==> src/rtl/fetch_pkg.sv <==
// Shared types and defaults for the instruction-fetch front end.
package fetch_pkg;

    localparam int                    XLEN_DEF     = 32;
    localparam logic [XLEN_DEF-1:0]   RESET_PC_DEF = 32'h0000_0000;

    typedef enum logic {
        IDLE = 1'b0,
        RUN  = 1'b1
    } state_e;

    typedef struct packed {
        logic [XLEN_DEF-1:0] inst;
        logic [XLEN_DEF-1:0] pc;
    } fq_entry_t;

endpackage

==> src/rtl/fetch_fifo.sv <==
// Synchronous FIFO with flush; pointers carry an extra wrap bit to tell full from empty.
module fetch_fifo #(
    parameter int WIDTH = 64,
    parameter int DEPTH = 4
) (
    input  logic                     clk,
    input  logic                     rst_n,
    input  logic                     push,
    input  logic                     pop,
    input  logic                     flush,
    input  logic [WIDTH-1:0]         wdata,
    output logic [WIDTH-1:0]         rdata,
    output logic                     full,
    output logic                     empty,
    output logic [$clog2(DEPTH):0]   count
);

    localparam int AW = $clog2(DEPTH);

    logic [WIDTH-1:0] mem_r [DEPTH];
    logic [AW:0]      wr_ptr_r;
    logic [AW:0]      rd_ptr_r;
    logic             do_push_s;
    logic             do_pop_s;

    assign empty = (wr_ptr_r == rd_ptr_r);
    assign full  = (wr_ptr_r[AW] != rd_ptr_r[AW]) && (wr_ptr_r[AW-1:0] == rd_ptr_r[AW-1:0]);
    assign count = wr_ptr_r - rd_ptr_r;
    assign rdata = mem_r[rd_ptr_r[AW-1:0]];

    // A push/pop pair always completes together, even at full or empty.
    always_comb begin
        do_push_s = push && (!full || pop);
        do_pop_s  = pop && (!empty || push);
    end

    // Read/write pointers; flush empties the FIFO and wins over push/pop.
    always_ff @(posedge clk or negedge rst_n) begin
        if (!rst_n) begin
            wr_ptr_r <= {(AW+1){1'b0}};
            rd_ptr_r <= {(AW+1){1'b0}};
        end else if (flush) begin
            wr_ptr_r <= {(AW+1){1'b0}};
            rd_ptr_r <= {(AW+1){1'b0}};
        end else begin
            if (do_push_s) begin
                wr_ptr_r <= wr_ptr_r + {{AW{1'b0}}, 1'b1};
            end
            if (do_pop_s) begin
                rd_ptr_r <= rd_ptr_r + {{AW{1'b0}}, 1'b1};
            end
        end
    end

    // Storage array; contents are only observable through a valid head.
    always_ff @(posedge clk) begin
        if (do_push_s && !flush) begin
            mem_r[wr_ptr_r[AW-1:0]] <= wdata;
        end
    end

endmodule

==> src/rtl/fetch_unit_chk.sv <==
// Protocol and bookkeeping assertions for fetch_unit.
module fetch_unit_chk #(
    parameter int XLEN = 32,
    parameter int OW   = 2,
    parameter int PW   = 2
) (
    input  logic            clk,
    input  logic            rst_n,
    input  logic            start,
    input  logic            req,
    input  logic            gnt,
    input  logic [XLEN-1:0] addr,
    input  logic            rvalid,
    input  logic            redirect,
    input  logic [OW-1:0]   outst,
    input  logic [PW-1:0]   pc_count,
    input  logic            pc_full,
    input  logic            pc_empty,
    input  logic            q_push,
    input  logic            q_pop,
    input  logic            q_full
);

    a_rvalid_outst: assert property (@(posedge clk) disable iff (!rst_n)
        rvalid |-> (outst != {OW{1'b0}}))
        else $error("imem response with no request outstanding");

    a_rvalid_pc: assert property (@(posedge clk) disable iff (!rst_n)
        rvalid |-> !pc_empty)
        else $error("imem response with in-flight PC FIFO empty");

    a_gnt_pc: assert property (@(posedge clk) disable iff (!rst_n)
        (req && gnt && !rvalid) |-> !pc_full)
        else $error("grant with in-flight PC FIFO full");

    a_pc_track: assert property (@(posedge clk) disable iff (!rst_n)
        32'(pc_count) == 32'(outst))
        else $error("in-flight PC count diverged from outstanding counter");

    a_req_hold: assert property (@(posedge clk) disable iff (!rst_n)
        (req && !gnt && !redirect && start) |=> (req && $stable(addr)))
        else $error("request retracted or address changed before grant");

    a_no_overflow: assert property (@(posedge clk) disable iff (!rst_n)
        (q_push && !redirect) |-> (!q_full || q_pop))
        else $error("instruction queue overflow");

endmodule

==> src/rtl/fetch_unit.sv <==
// Instruction-fetch front end: sequential PC generation, credit-limited imem requests,
// in-order response queue toward decode, and redirect squashing of wrong-path work.
module fetch_unit
    import fetch_pkg::*;
#(
    parameter int              XLEN      = XLEN_DEF,
    parameter logic [XLEN-1:0] RESET_PC  = XLEN'(RESET_PC_DEF),
    parameter int              FQ_DEPTH  = 4,
    parameter int              MAX_OUTST = 2
) (
    input  logic            clk_i,
    input  logic            rst_i,
    input  logic            start_i,
    output logic            imem_req_o,
    output logic [XLEN-1:0] imem_addr_o,
    input  logic            imem_gnt_i,
    input  logic            imem_rvalid_i,
    input  logic [XLEN-1:0] imem_rdata_i,
    input  logic            redirect_i,
    input  logic [XLEN-1:0] redirect_pc_i,
    output logic            inst_valid_o,
    output logic [XLEN-1:0] inst_o,
    output logic [XLEN-1:0] inst_pc_o,
    input  logic            inst_ready_i
);

    localparam int CW      = $clog2(FQ_DEPTH) + 1;
    localparam int OW      = $clog2(MAX_OUTST + 1);
    localparam int SW      = ((CW > OW) ? CW : OW) + 1;
    // In-flight PC FIFO rounded up to a power of two so the wrap-bit pointers work.
    localparam int PCD_AW  = (MAX_OUTST <= 2) ? 1 : $clog2(MAX_OUTST);
    localparam int PCD     = 1 << PCD_AW;

    state_e            state_r;
    state_e            state_nx_s;
    logic [XLEN-1:0]   pc_r;
    logic [XLEN-1:0]   pc_nx_s;
    logic [OW-1:0]     outst_r;
    logic [OW-1:0]     outst_nx_s;
    logic [OW-1:0]     discard_r;
    logic [OW-1:0]     discard_nx_s;
    logic              req_s;
    logic              fire_s;
    logic              q_push_s;
    logic              q_pop_s;
    logic              q_full_s;
    logic              q_empty_s;
    logic [CW-1:0]     q_count_s;
    logic [2*XLEN-1:0] q_rdata_s;
    logic [XLEN-1:0]   pcf_rdata_s;
    logic              pcf_full_s;
    logic              pcf_empty_s;
    logic [PCD_AW:0]   pcf_count_s;

    // FSM state register.
    always_ff @(posedge clk_i or negedge rst_i) begin
        if (!rst_i) begin
            state_r <= IDLE;
        end else begin
            state_r <= state_nx_s;
        end
    end

    // FSM next state: fetch runs exactly while start_i is high.
    always_comb begin
        state_nx_s = state_r;
        case (state_r)
            IDLE: begin
                if (start_i) state_nx_s = RUN;
                else         state_nx_s = IDLE;
            end
            RUN: begin
                if (!start_i) state_nx_s = IDLE;
                else          state_nx_s = RUN;
            end
            default: state_nx_s = IDLE;
        endcase
    end

    // FSM outputs: request only while queue slots cover every in-flight response.
    always_comb begin
        req_s = 1'b0;
        if ((state_r == RUN) &&
            ((SW'(q_count_s) + SW'(outst_r)) < SW'(FQ_DEPTH)) &&
            (outst_r < OW'(MAX_OUTST))) begin
            req_s = 1'b1;
        end else begin
            req_s = 1'b0;
        end
        fire_s = req_s && imem_gnt_i;
    end

    // Next-state values for pc, outstanding and discard counters.
    always_comb begin
        outst_nx_s = outst_r + OW'(fire_s) - OW'(imem_rvalid_i);
        if (redirect_i) begin
            // Everything still in flight after this cycle is wrong-path.
            discard_nx_s = outst_nx_s;
        end else if (imem_rvalid_i && (discard_r != {OW{1'b0}})) begin
            discard_nx_s = discard_r - OW'(1'b1);
        end else begin
            discard_nx_s = discard_r;
        end
        if (redirect_i) begin
            pc_nx_s = redirect_pc_i & ~(XLEN'(3));
        end else if (fire_s) begin
            pc_nx_s = pc_r + XLEN'(4);
        end else begin
            pc_nx_s = pc_r;
        end
        q_push_s = imem_rvalid_i && (discard_r == {OW{1'b0}});
        q_pop_s  = inst_valid_o && inst_ready_i;
    end

    // PC and request-accounting registers.
    always_ff @(posedge clk_i or negedge rst_i) begin
        if (!rst_i) begin
            pc_r      <= RESET_PC;
            outst_r   <= {OW{1'b0}};
            discard_r <= {OW{1'b0}};
        end else begin
            pc_r      <= pc_nx_s;
            outst_r   <= outst_nx_s;
            discard_r <= discard_nx_s;
        end
    end

    fetch_fifo #(.WIDTH(2*XLEN), .DEPTH(FQ_DEPTH)) u_inst_q (
        .clk   (clk_i),
        .rst_n (rst_i),
        .push  (q_push_s),
        .pop   (q_pop_s),
        .flush (redirect_i),
        .wdata ({imem_rdata_i, pcf_rdata_s}),
        .rdata (q_rdata_s),
        .full  (q_full_s),
        .empty (q_empty_s),
        .count (q_count_s)
    );

    fetch_fifo #(.WIDTH(XLEN), .DEPTH(PCD)) u_pc_q (
        .clk   (clk_i),
        .rst_n (rst_i),
        .push  (fire_s),
        .pop   (imem_rvalid_i),
        .flush (1'b0),
        .wdata (pc_r),
        .rdata (pcf_rdata_s),
        .full  (pcf_full_s),
        .empty (pcf_empty_s),
        .count (pcf_count_s)
    );

    assign imem_req_o   = req_s;
    assign imem_addr_o  = pc_r;
    assign inst_valid_o = !q_empty_s;
    assign inst_o       = q_empty_s ? {XLEN{1'b0}} : q_rdata_s[2*XLEN-1:XLEN];
    assign inst_pc_o    = q_empty_s ? {XLEN{1'b0}} : q_rdata_s[XLEN-1:0];

    fetch_unit_chk #(.XLEN(XLEN), .OW(OW), .PW(PCD_AW+1)) u_chk (
        .clk      (clk_i),
        .rst_n    (rst_i),
        .start    (start_i),
        .req      (req_s),
        .gnt      (imem_gnt_i),
        .addr     (pc_r),
        .rvalid   (imem_rvalid_i),
        .redirect (redirect_i),
        .outst    (outst_r),
        .pc_count (pcf_count_s),
        .pc_full  (pcf_full_s),
        .pc_empty (pcf_empty_s),
        .q_push   (q_push_s),
        .q_pop    (q_pop_s),
        .q_full   (q_full_s)
    );

endmodule

==> config.mk <==
export PLATFORM = asap7
export DESIGN_NAME = fetch_unit
export DESIGN_NICKNAME = d
export VERILOG_FILES = /design/src/rtl/fetch_pkg.sv /design/src/rtl/fetch_fifo.sv /design/src/rtl/fetch_unit_chk.sv /design/src/rtl/fetch_unit.sv
export SDC_FILE = /design/constraint.sdc
export NUM_CORES = 1
export LEC_CHECK = 0
export ABC_AREA = 0
export BUFFER_PORTS_ARGS = -buffer_cell BUFx2_ASAP7_75t_R
export CELL_PAD_IN_SITES_DETAIL_PLACEMENT = 0
export CELL_PAD_IN_SITES_GLOBAL_PLACEMENT = 1
export CORE_MARGIN = 1
export CORE_UTILIZATION = 46
export CORNER = WC
export DETAILED_ROUTE_END_ITERATION = 7
export GPL_TIMING_DRIVEN = 0
export PLACE_DENSITY = 0.82
export SETUP_SLACK_MARGIN = 15.0
export SLEW_MARGIN = 20
export SYNTH_ARGS = -nofsm -noshare
export SYNTH_HDL_FRONTEND = slang
export SYNTH_SLANG_ARGS = --single-unit
export TNS_END_PERCENT = 20
==> constraint.sdc <==
# times in ps, capacitances in fF
create_clock -name clk_i -period 955 [get_ports clk_i]
set_clock_uncertainty 20 [all_clocks]
set_input_delay 95.5 -clock clk_i [delete_from_list [all_inputs] [get_ports clk_i]]
set_output_delay 95.5 -clock clk_i [all_outputs]
set_load 1 [all_outputs]
==> results of run 1 <==
==> cell usage in the layout, fill, tap and decap left out, types with 6 or more instances in the layout <==
cell type / n
OR2x2: 6
OA211x2: 131
TIEHIx1: 45
AND5x1: 9
OAI21x1: 7
NAND2x1: 317
AND3x1: 10
OR3x1: 18
NOR2x1: 138
BUFx8: 8
OR4x1: 16
AOI21x1: 34
OR5x1: 10
AO31x2: 8
DFFASRHQNx1: 45
OA21x2: 251
BUFx2: 373
AND2x2: 55
BUFx16f: 18
INVx1: 200
DFFHQNx1: 308
AND4x1: 8
XNOR2x2: 23
AO21x1: 146
OR4x2: 6
==> stage by stage <==
step | setup slack [ps] | hold WS [ps] | cell area (um2)
after global placement | 151 | 60.7 | 268
after global routing | 45.3 | 1.63 | 282
final | 64.8 | 9.57 | 282
after CTS | 73.5 | 3.39 | 282
after floorplan | 287 | 47.3 | 251
after detailed placement | 143 | 61.5 | 269
==> cell families after synthesis <==
family	share of synthesized area [%]
AND/OR/NAND/NOR	21.7
XOR/XNOR	1.67
buffers and inverters	8.63
other	0.0351
adder cells (fa/ha/maj)	0.0818
AO/OA/AOI/OAI	25.0
flip-flops	42.9
==> layer usage <==
layer | share of wire, % | GRT usage [%]
M7 | 0 | 0
M6 | 0 | 0
M5 | 2.0 | 1.59
M4 | 8.6 | 1.91
M3 | 51 | 23.0
M2 | 39 | 24.4
==> worst max-delay path, delay by kind of cell (launching register included) <==
kind	cells	cell delay, ps
AOI/OAI and AO/OA	1	56
adders and majority gates	1	112
buffers and inverters	4	250
DFF	1	115
and+or+nand+nor	3	110
==> timing repair <==
item | 4_1_cts | 5_1_grt
endpoints found under the setup margin | 0 | 0
hold buffers | 66 | 0
hold endpoints to repair | 197 | 0
setup buffers | 0 | 0
==> sequential cells by signal (all words and copies together), names as in the netlist <==
signal and count:
discard_r 2, imem_addr_o 30, outst_r 2, state_r 1, u_inst_q.mem_r 248, u_inst_q.rd_ptr_r 3, u_inst_q.wr_ptr_r 3, u_pc_q.mem_r 60
u_pc_q.rd_ptr_r 2, u_pc_q.wr_ptr_r 2
==> how the worst max path moves through the flow <==
| stage | to | cells after the start |
|---|---|---|
| 4_1_cts | imem_req_o | 9 |
| 3_3_place_gp | imem_addr_o[17] | 11 |
| 2_1_floorplan | u_pc_q.mem_r[1][22] | 11 |
| 5_1_grt | imem_req_o | 9 |
| 3_5_place_dp | u_pc_q.mem_r[1][13] | 11 |
| 6_report | imem_req_o | 9 |
==> area by class of cell <==
cell class,count,area share [%]
tie cells,49,0.759
inverters,200,3.10
plain buffers,161,4.53
multi-input cells,1218,42.8
flip-flops and latches,353,37.8
repair buffers,229,6.05
clock inverters,7,0.372
well taps,170,1.76
clock buffers,29,2.79
==> power by group through the flow <==
stage	combinational, uW	clock, uW	sequential, uW
floorplan	479	0	634
global placement	583	0	641
detailed placement	589	0	642
CTS	594	263	631
global route	624	273	637
finish	592	260	631
==> results.cfg, run 1 <==
[outcome]
status = finished clean

[cts]
clockBufferDepth = 3
root_buffer = BUFx8
cts_tree = done
clk_pin_slew_ps = 24
insertion_delay_ps = 130
ctsResizeCount = 0
cts_sinks = 353
cts_buffers = 21
htreeDepth = 1

[setup_path]
reg2reg_depth = 11
start_kind = register
required_ps = 840
regToRegSetupSlack_ps = 121
crit_slowest_cell = DFFASRHQNx1
reg2reg_to = u_pc_q.mem_r[1][19]
crit_path_end_kind = output port
cp_max_fo = 10
slowest_delay_ps = 115
crit_start = u_inst_q.rd_ptr_r[0]
rr_startpoint = u_inst_q.rd_ptr_r[0]
crit_chain = INVx1 -> BUFx2 -> NAND2x1 -> FAx1 -> NOR2x1 -> AOI211x1 -> BUFx2 -> AND2x2 -> BUFx2
cpMostUsedCell = BUFx2
critPathKind = reg2out
cp.arrival_ps = 775

[timing]
final-setup-viol-count = 0
worst_pin_slew_ps = 128
final.setup.tns_ps = 0
period_share_pct = 93.2
fin_crit_ps = 890
fmax_mhz = 1120
drv_slew = 0
slew_headroom_pct = 60.1
rsz0062_at_grt = false
finalHoldViolCount = 0

[floorplan]
die_w_um = 25.3
die_h_um = 25.3
initial_utilization_pct = 46.8
rows = 85
ioPinCount = 169
coreArea_um2 = 533
dieArea_um2 = 639

[synth]
synth_area_leader_cell = DFFHQNx1
synth.distinct_cells = 42
ys_warn_count = 1
synth_top_area_share_pct = 36.0
synth_area_leaders = DFFHQNx1, NAND2x1, OA21x2
synthFlopType = DFFHQNx1
syn-instance-count = 1934
seq_area_frac_synth_pct = 42.9
synth_common_cells = NAND2x1, DFFHQNx1, OA21x2, INVx1, AO21x1
async_flop_share_pct = 12.7
netlist_area_um2 = 249
avgSynthCellArea_um2 = 0.129
ys_ff_latch = 353
synthMostInstantiatedCell = NAND2x1

[placement]
placed_cells = 2314
io_buffers = 161
place.gp.congestion = 0.578
dp_hpwl_um = 4120

[detailed_routing]
drc = 0
routed_wl_um = 5720
dr.pass1.iters = 4
vias_per_cell = 7.31
drtIter0Drc = 281
num_vias = 17700
wl_per_cell_um = 2.37
wl_m4_um = 494
wl_m3_um = 2890
wl_m2_um = 2220
postRouteAntennaNets = 0

[power_and_ir_drop]
intPower_uw = 1020
clkPwrFrac_pct = 17.6
power_frac_seq_pct = 42.5
power.switching_uw = 463
p_total_uw = 1480
power_leakage_uw = 3.43
comb_power_share_pct = 39.9
switching_share_pct = 31.2
power_density_nw_per_um2 = 5250
ir_drop_mv = 1.64

[hold_path]
hp-class = in2async

[grt]
grt_max_degree = 24
grt_overflow = 0
grt_util_all_layers_pct = 10.5
grt_first_pass_wirelength_um = 8740
grt_pass1_vias = 16300

[finish]
areaGrowthSynthToFinish_pct = 13.2
stdcell_count = 2416
utilization_pct = 53.0
multi_input_area_um2 = 121
layout.area.seq_um2 = 107
fillers = 2784
diodes = 0
nets = 2305
drive_gt1_share_pct = 40.7

[flow_run]
maxCapViolCount = 0
(Power assumes the default switching activity.)
==> run 2, diff against run 1 <==
--- a/config.mk
+++ b/config.mk
@@ -9,12 +9,13 @@
 export BUFFER_PORTS_ARGS = -buffer_cell BUFx2_ASAP7_75t_R
 export CELL_PAD_IN_SITES_DETAIL_PLACEMENT = 0
 export CELL_PAD_IN_SITES_GLOBAL_PLACEMENT = 1
-export CORE_MARGIN = 1
+export CORE_MARGIN = 1.5
 export CORE_UTILIZATION = 46
 export CORNER = WC
 export DETAILED_ROUTE_END_ITERATION = 7
 export GPL_TIMING_DRIVEN = 0
 export PLACE_DENSITY = 0.82
+export RECOVER_POWER = 25
 export SETUP_SLACK_MARGIN = 15.0
 export SLEW_MARGIN = 20
 export SYNTH_ARGS = -nofsm -noshare
==> run 2 against run 1 <==
Effect of this change: setup slack better by 5.0 ps; fmax rose by 0.57%; largest power group unchanged; clock power is 3% higher.
==> results.cfg, run 2 (synthesis results as in run 1) <==
[grt]
grt_max_degree = 24
grt_util_all_layers_pct = 9.87
grt_pass1_vias = 16300
grt_overflow = 0
grt_first_pass_wirelength_um = 8950

[timing]
drv_slew = 0
fin_crit_ps = 885
final.setup.tns_ps = 0
slew_headroom_pct = 48.9
worst_pin_slew_ps = 164
period_share_pct = 92.7
whs_ps = 2.95
fmax_mhz = 1130
rsz0062_at_grt = false
finalHoldViolCount = 0
final-setup-viol-count = 0

[detailed_routing]
wl_per_cell_um = 2.41
postRouteAntennaNets = 0
vias_per_cell = 7.33
wl_m2_um = 2300
dr.pass1.iters = 4
drc = 0
wl_m4_um = 449
wl_m3_um = 2970
num_vias = 17700
routed_wl_um = 5840
drtIter0Drc = 314

[cts]
clk_pin_slew_ps = 24
cts_sinks = 353
cts_tree = done
cts_buffers = 22
htreeDepth = 1
ctsResizeCount = 0
root_buffer = BUFx8
insertion_delay_ps = 134
clockBufferDepth = 3

[setup_path]
crit_buf_inv = 4
reg2reg_depth = 11
start_kind = register
reg2reg_to = u_pc_q.mem_r[1][19]
regToRegSetupSlack_ps = 128
cpMostUsedCell = BUFx2
path_delay_family = buffers and inverters
cp_max_fo = 10
crit_chain = INVx1 -> BUFx2 -> NAND2x1 -> FAx1 -> NOR2x1 -> AOI211x1 -> BUFx2 -> AND2x2 -> BUFx2
slowest_delay_ps = 115
cp.arrival_ps = 770
rr_startpoint = u_inst_q.rd_ptr_r[0]
required_ps = 840
critPathKind = reg2out
crit_slowest_cell = DFFASRHQNx1
crit_path_end_kind = output port

[finish]
drive_gt1_share_pct = 40.9
final_common_cell = BUFx2
stdcell_count = 2422
diodes = 0
utilization_pct = 52.9
areaGrowthSynthToFinish_pct = 13.1
largest_reg_flops = 248
nets = 2308
final_cell_mix = BUFx2, NAND2x1, DFFHQNx1, OA21x2, INVx1

[placement]
dp_hpwl_um = 4260
io_buffers = 161
place.gp.congestion = 0.568
placed_cells = 2314

[power_and_ir_drop]
power_density_nw_per_um2 = 5290
power.switching_uw = 467
clkPwrFrac_pct = 18.1
switching_share_pct = 31.3
comb_power_share_pct = 39.6
intPower_uw = 1020
power_leakage_uw = 3.42
ir_drop_mv = 1.80
p_total_uw = 1490
power_frac_seq_pct = 42.3

[floorplan]
ioPinCount = 169
coreArea_um2 = 533
die_w_um = 26.3
rows = 85
die_h_um = 26.3
dieArea_um2 = 691
initial_utilization_pct = 46.8

[hold_path]
hp-class = in2async

[flow_run]
maxCapViolCount = 0

[outcome]
status = finished clean
[run 2: power by group through the flow]
stage | Sequential (uW) | Combinational [uW] | Clock (uW)
finish | 631 | 591 | 269
floorplan | 634 | 479 | 0
detailed placement | 642 | 590 | 0
CTS | 631 | 596 | 271
global route | 638 | 624 | 282
global placement | 641 | 583 | 0
[run 2: routing by layer]
layer / vias to the layer above / share of wire, % / track usage [%]
M6: 0 / 0 / 0
M5: 0 / 2.1 / 1.38
M2: 9843 / 39 / 22.7
M7: - / 0 / 0
M1: 6914 / - / -
M4: 108 / 7.7 / 1.98
M3: 877 / 51 / 21.5
[run 2: cell type report]
cell class,instances,area (um2)
timing repair buffer,231,16.8
clock inverter,8,0.948
buffer,161,12.4
fill,2752,251
multi-input combinational,1218,121
inverter,200,8.75
tie,49,2.14
clock buffer,32,8.22
tap,170,4.96
sequential,353,107
[run 2: worst reg2reg max path: cells and delay by family (launching register included)]
| kind | cells | stage delay (ps) |
|---|---|---|
| compound gates | 2 | 78 |
| simple gates | 4 | 200 |
| fa+ha+maj | 1 | 92 |
| flops | 1 | 115 |
| buf+inv | 4 | 311 |
[run 2: timing repair]
action,4_1_cts,5_1_grt
endpoints found under the hold margin,174,2
setup buffers,0,0
hold buffers,66,2
[run 2: worst max-delay path by stage]
stage | from | to | slack, ps | cells past startpoint
after floorplan | u_inst_q.rd_ptr_r[0] | u_pc_q.mem_r[1][22] | 287 | 11
after global placement | u_inst_q.rd_ptr_r[0] | u_pc_q.mem_r[1][19] | 160 | 11
after detailed placement | u_inst_q.rd_ptr_r[0] | u_pc_q.mem_r[1][16] | 151 | 11
after CTS | u_inst_q.rd_ptr_r[0] | imem_req_o | 74 | 9
after global routing | u_inst_q.rd_ptr_r[0] | imem_req_o | 31 | 9
final | u_inst_q.rd_ptr_r[0] | imem_req_o | 70 | 9
[run 2: through the flow]
step	setup slack, ps	instance area, um2
3_3_place_gp	160	268
5_1_grt	31.0	282
6_report	69.8	282
4_1_cts	73.9	283
2_1_floorplan	287	251
3_5_place_dp	151	269
==> run 3, diff against run 2 <==
--- a/config.mk
+++ b/config.mk
@@ -12,13 +12,16 @@
 export CORE_MARGIN = 1.5
 export CORE_UTILIZATION = 46
 export CORNER = WC
+export CTS_BUF_LIST = BUFx4_ASAP7_75t_R BUFx8_ASAP7_75t_R
 export DETAILED_ROUTE_END_ITERATION = 7
 export GPL_TIMING_DRIVEN = 0
-export PLACE_DENSITY = 0.82
+export PLACE_DENSITY = 0.81
 export RECOVER_POWER = 25
 export SETUP_SLACK_MARGIN = 15.0
 export SLEW_MARGIN = 20
 export SYNTH_ARGS = -nofsm -noshare
 export SYNTH_HDL_FRONTEND = slang
+export SYNTH_HIERARCHICAL = 1
+export SYNTH_MINIMUM_KEEP_SIZE = 0
 export SYNTH_SLANG_ARGS = --single-unit
 export TNS_END_PERCENT = 20
==> constraint.sdc (replaced) <==
# times in ps, capacitances in fF
create_clock -name clk_i -period 1130 [get_ports clk_i]
set_clock_uncertainty 20 [all_clocks]
set_input_delay 113 -clock clk_i [delete_from_list [all_inputs] [get_ports clk_i]]
set_output_delay 113 -clock clk_i [all_outputs]
set_load 1 [all_outputs]
==> run 3 against run 2 <==
Effect of this change: sequential power is 7.6% lower; die area is 6.5% higher; via count is 5.9% higher; critical path depth is 6 higher; final cell count is 2.4% higher; first-iteration DRC count is 4.5% lower; clock-buffer cell count is 46 higher; non-clock buffer count is 37 lower; worst hold slack better by 7.6 ps; flip-flop and latch count is 12 higher; global-route usage is 0.061 points higher; largest cell class unchanged; highest routed layer unchanged.
==> results.cfg, run 3 <==
[setup_path]
cp.arrival_ps = 1017
crit_path_end_kind = register
regToRegSetupSlack_ps = 206
critPathKind = reg2reg
reg2reg_depth = 15
required_ps = 1223
reg2reg_to = u_pc_q/mem_r[0][29]
crit_start = u_inst_q/rd_ptr_r[0]
rr_startpoint = u_inst_q/rd_ptr_r[0]
cp_max_fo = 15
start_kind = register
critPathCapture = u_pc_q/mem_r[0][29]

[cts]
insertion_delay_ps = 124
postCtsSetupBuffers = 0
clk_pin_slew_ps = 23
cts_buffers = 46
htreeDepth = 2
ctsResizeCount = 0
cts_sinks = 365
root_buffer = BUFx8
cts_hold_buffers = 9
clockBufferDepth = 3
cts_tree = done

[finish]
final_cell_mix = AOI21x1, DFFHQNx1, BUFx2, AO21x1, AO21x2
largest_reg_flops = 256
nets = 2339
fillers = 2980
drive_gt1_share_pct = 38.3
areaGrowthSynthToFinish_pct = 11.8
stdcell_count = 2479
diodes = 0
final_common_cell = AOI21x1

[timing]
slew_headroom_pct = 48.6
worst_slack_ps = 206
period_share_pct = 81.8
fin_crit_ps = 924
drv_slew = 0
finalHoldViolCount = 0
final.setup.tns_ps = 0
worst_pin_slew_ps = 165
rsz0062_at_grt = false
whs_ps = 10.6
final-setup-viol-count = 0
fmax_mhz = 1080

[floorplan]
die_w_um = 27.1
ioPinCount = 169
coreArea_um2 = 572
rows = 88
initial_utilization_pct = 46.8
die_h_um = 27.1
dieArea_um2 = 736

[grt]
grt_util_all_layers_pct = 9.94
grt_max_degree = 23
grt_first_pass_wirelength_um = 9450
grt_overflow = 0
grt_pass1_vias = 17200

[placement]
placed_cells = 2384
dp_slack_ps = 220
dp_hpwl_um = 4650
place.gp.congestion = 0.579
io_buffers = 164

[detailed_routing]
wl_m4_um = 537
wl_m3_um = 2990
drtIter0Drc = 300
num_vias = 18800
dr.pass1.iters = 4
wl_m2_um = 2490
routed_wl_um = 6180
postRouteAntennaNets = 0
drc = 0
wl_per_cell_um = 2.49
vias_per_cell = 7.58

[synth]
ys_warn_count = 34
syn-instance-count = 1991
avgSynthCellArea_um2 = 0.134
netlist_area_um2 = 268

[flow_run]
maxCapViolCount = 0

[power_and_ir_drop]
power_leakage_uw = 3.75
ir_drop_mv = 1.10
power_density_nw_per_um2 = 4230

[outcome]
status = finished clean

[hold_path]
hp-class = in2reg
-- run 3: changes by cell type in the layout (fill, tap and decap cells not counted), sizes merged, moves of 10 or more --
cell    previous run  this run
INV              207       130
AND2              55       127
OAI21              7        67
OR2                6        70
NOR2             138        50
DFFHQN           308       320
OA211            131        77
OA21             251         2
AOI21             34       323
NAND2            317        71
AO21             146       411
OR5               14         4
-- run 3: final cells by class --
type / instances / area [um2] / share of cell area [%]
Tie cell: 55 / 2.41 / 0.803
Multi-Input combinational cell: 1320 / 136 / 45.4
Timing Repair Buffer: 177 / 12.9 / 4.31
Clock buffer: 78 / 11.8 / 3.92
Tap cell: 176 / 5.13 / 1.71
Buffer: 178 / 15.1 / 5.04
Sequential cell: 365 / 110 / 36.9
Clock inverter: 6 / 0.350 / 0.117
Inverter: 124 / 5.47 / 1.83
-- run 3: stage by stage --
stage	power (uW)	instance area, um2	util (%)
after floorplan	940	270	-
after global placement	1010	287	50.2
after detailed placement	1020	288	50.3
after CTS	1270	300	52.5
after global routing	1310	299	52.3
final	1270	299	52.3
-- run 3: where the power goes --
part	internal (uW)	switching, uW
registers	495	86.9
clock network	154	106
logic	239	181
total	888	374
-- run 3: layer usage --
metal  up-vias  track usage, %  part of all wire, %
M1        7313               -                    -
M2       10300            23.6                   40
M3         990            20.2                   48
M4         149            2.71                  8.7
M5           0            1.75                  2.5
M6           0               0                    0
M7           -               0                    0
-- run 3: how the worst min path moves through the flow --
stage	startpoint	end	cells after the start
floorplan	rst_i	discard_r[0]	0
global placement	u_inst_q/mem_r[1][2]	u_inst_q/mem_r[1][2]	2
detailed placement	u_inst_q/mem_r[1][0]	u_inst_q/mem_r[1][0]	2
CTS	redirect_pc_i[3]	imem_addr_o[3]	3
global route	redirect_pc_i[12]	imem_addr_o[12]	2
finish	imem_rdata_i[7]	u_inst_q/mem_r[3][39]	2
-- run 3: worst max-delay path, cell delays in order (launching register included) --
cell and delay, ps:
DFFASRHQNx1 118, INVx1 41, BUFx2 72, NAND2x1 32
FAx1 41, XNOR2x2 75, OR2x2 39, AO211x2 52
INVx1 52, NAND2x1 63, INVx2 76, AND3x1 55
BUFx6f 32, BUFx2 64, AOI21x1 30, AO21x2 42
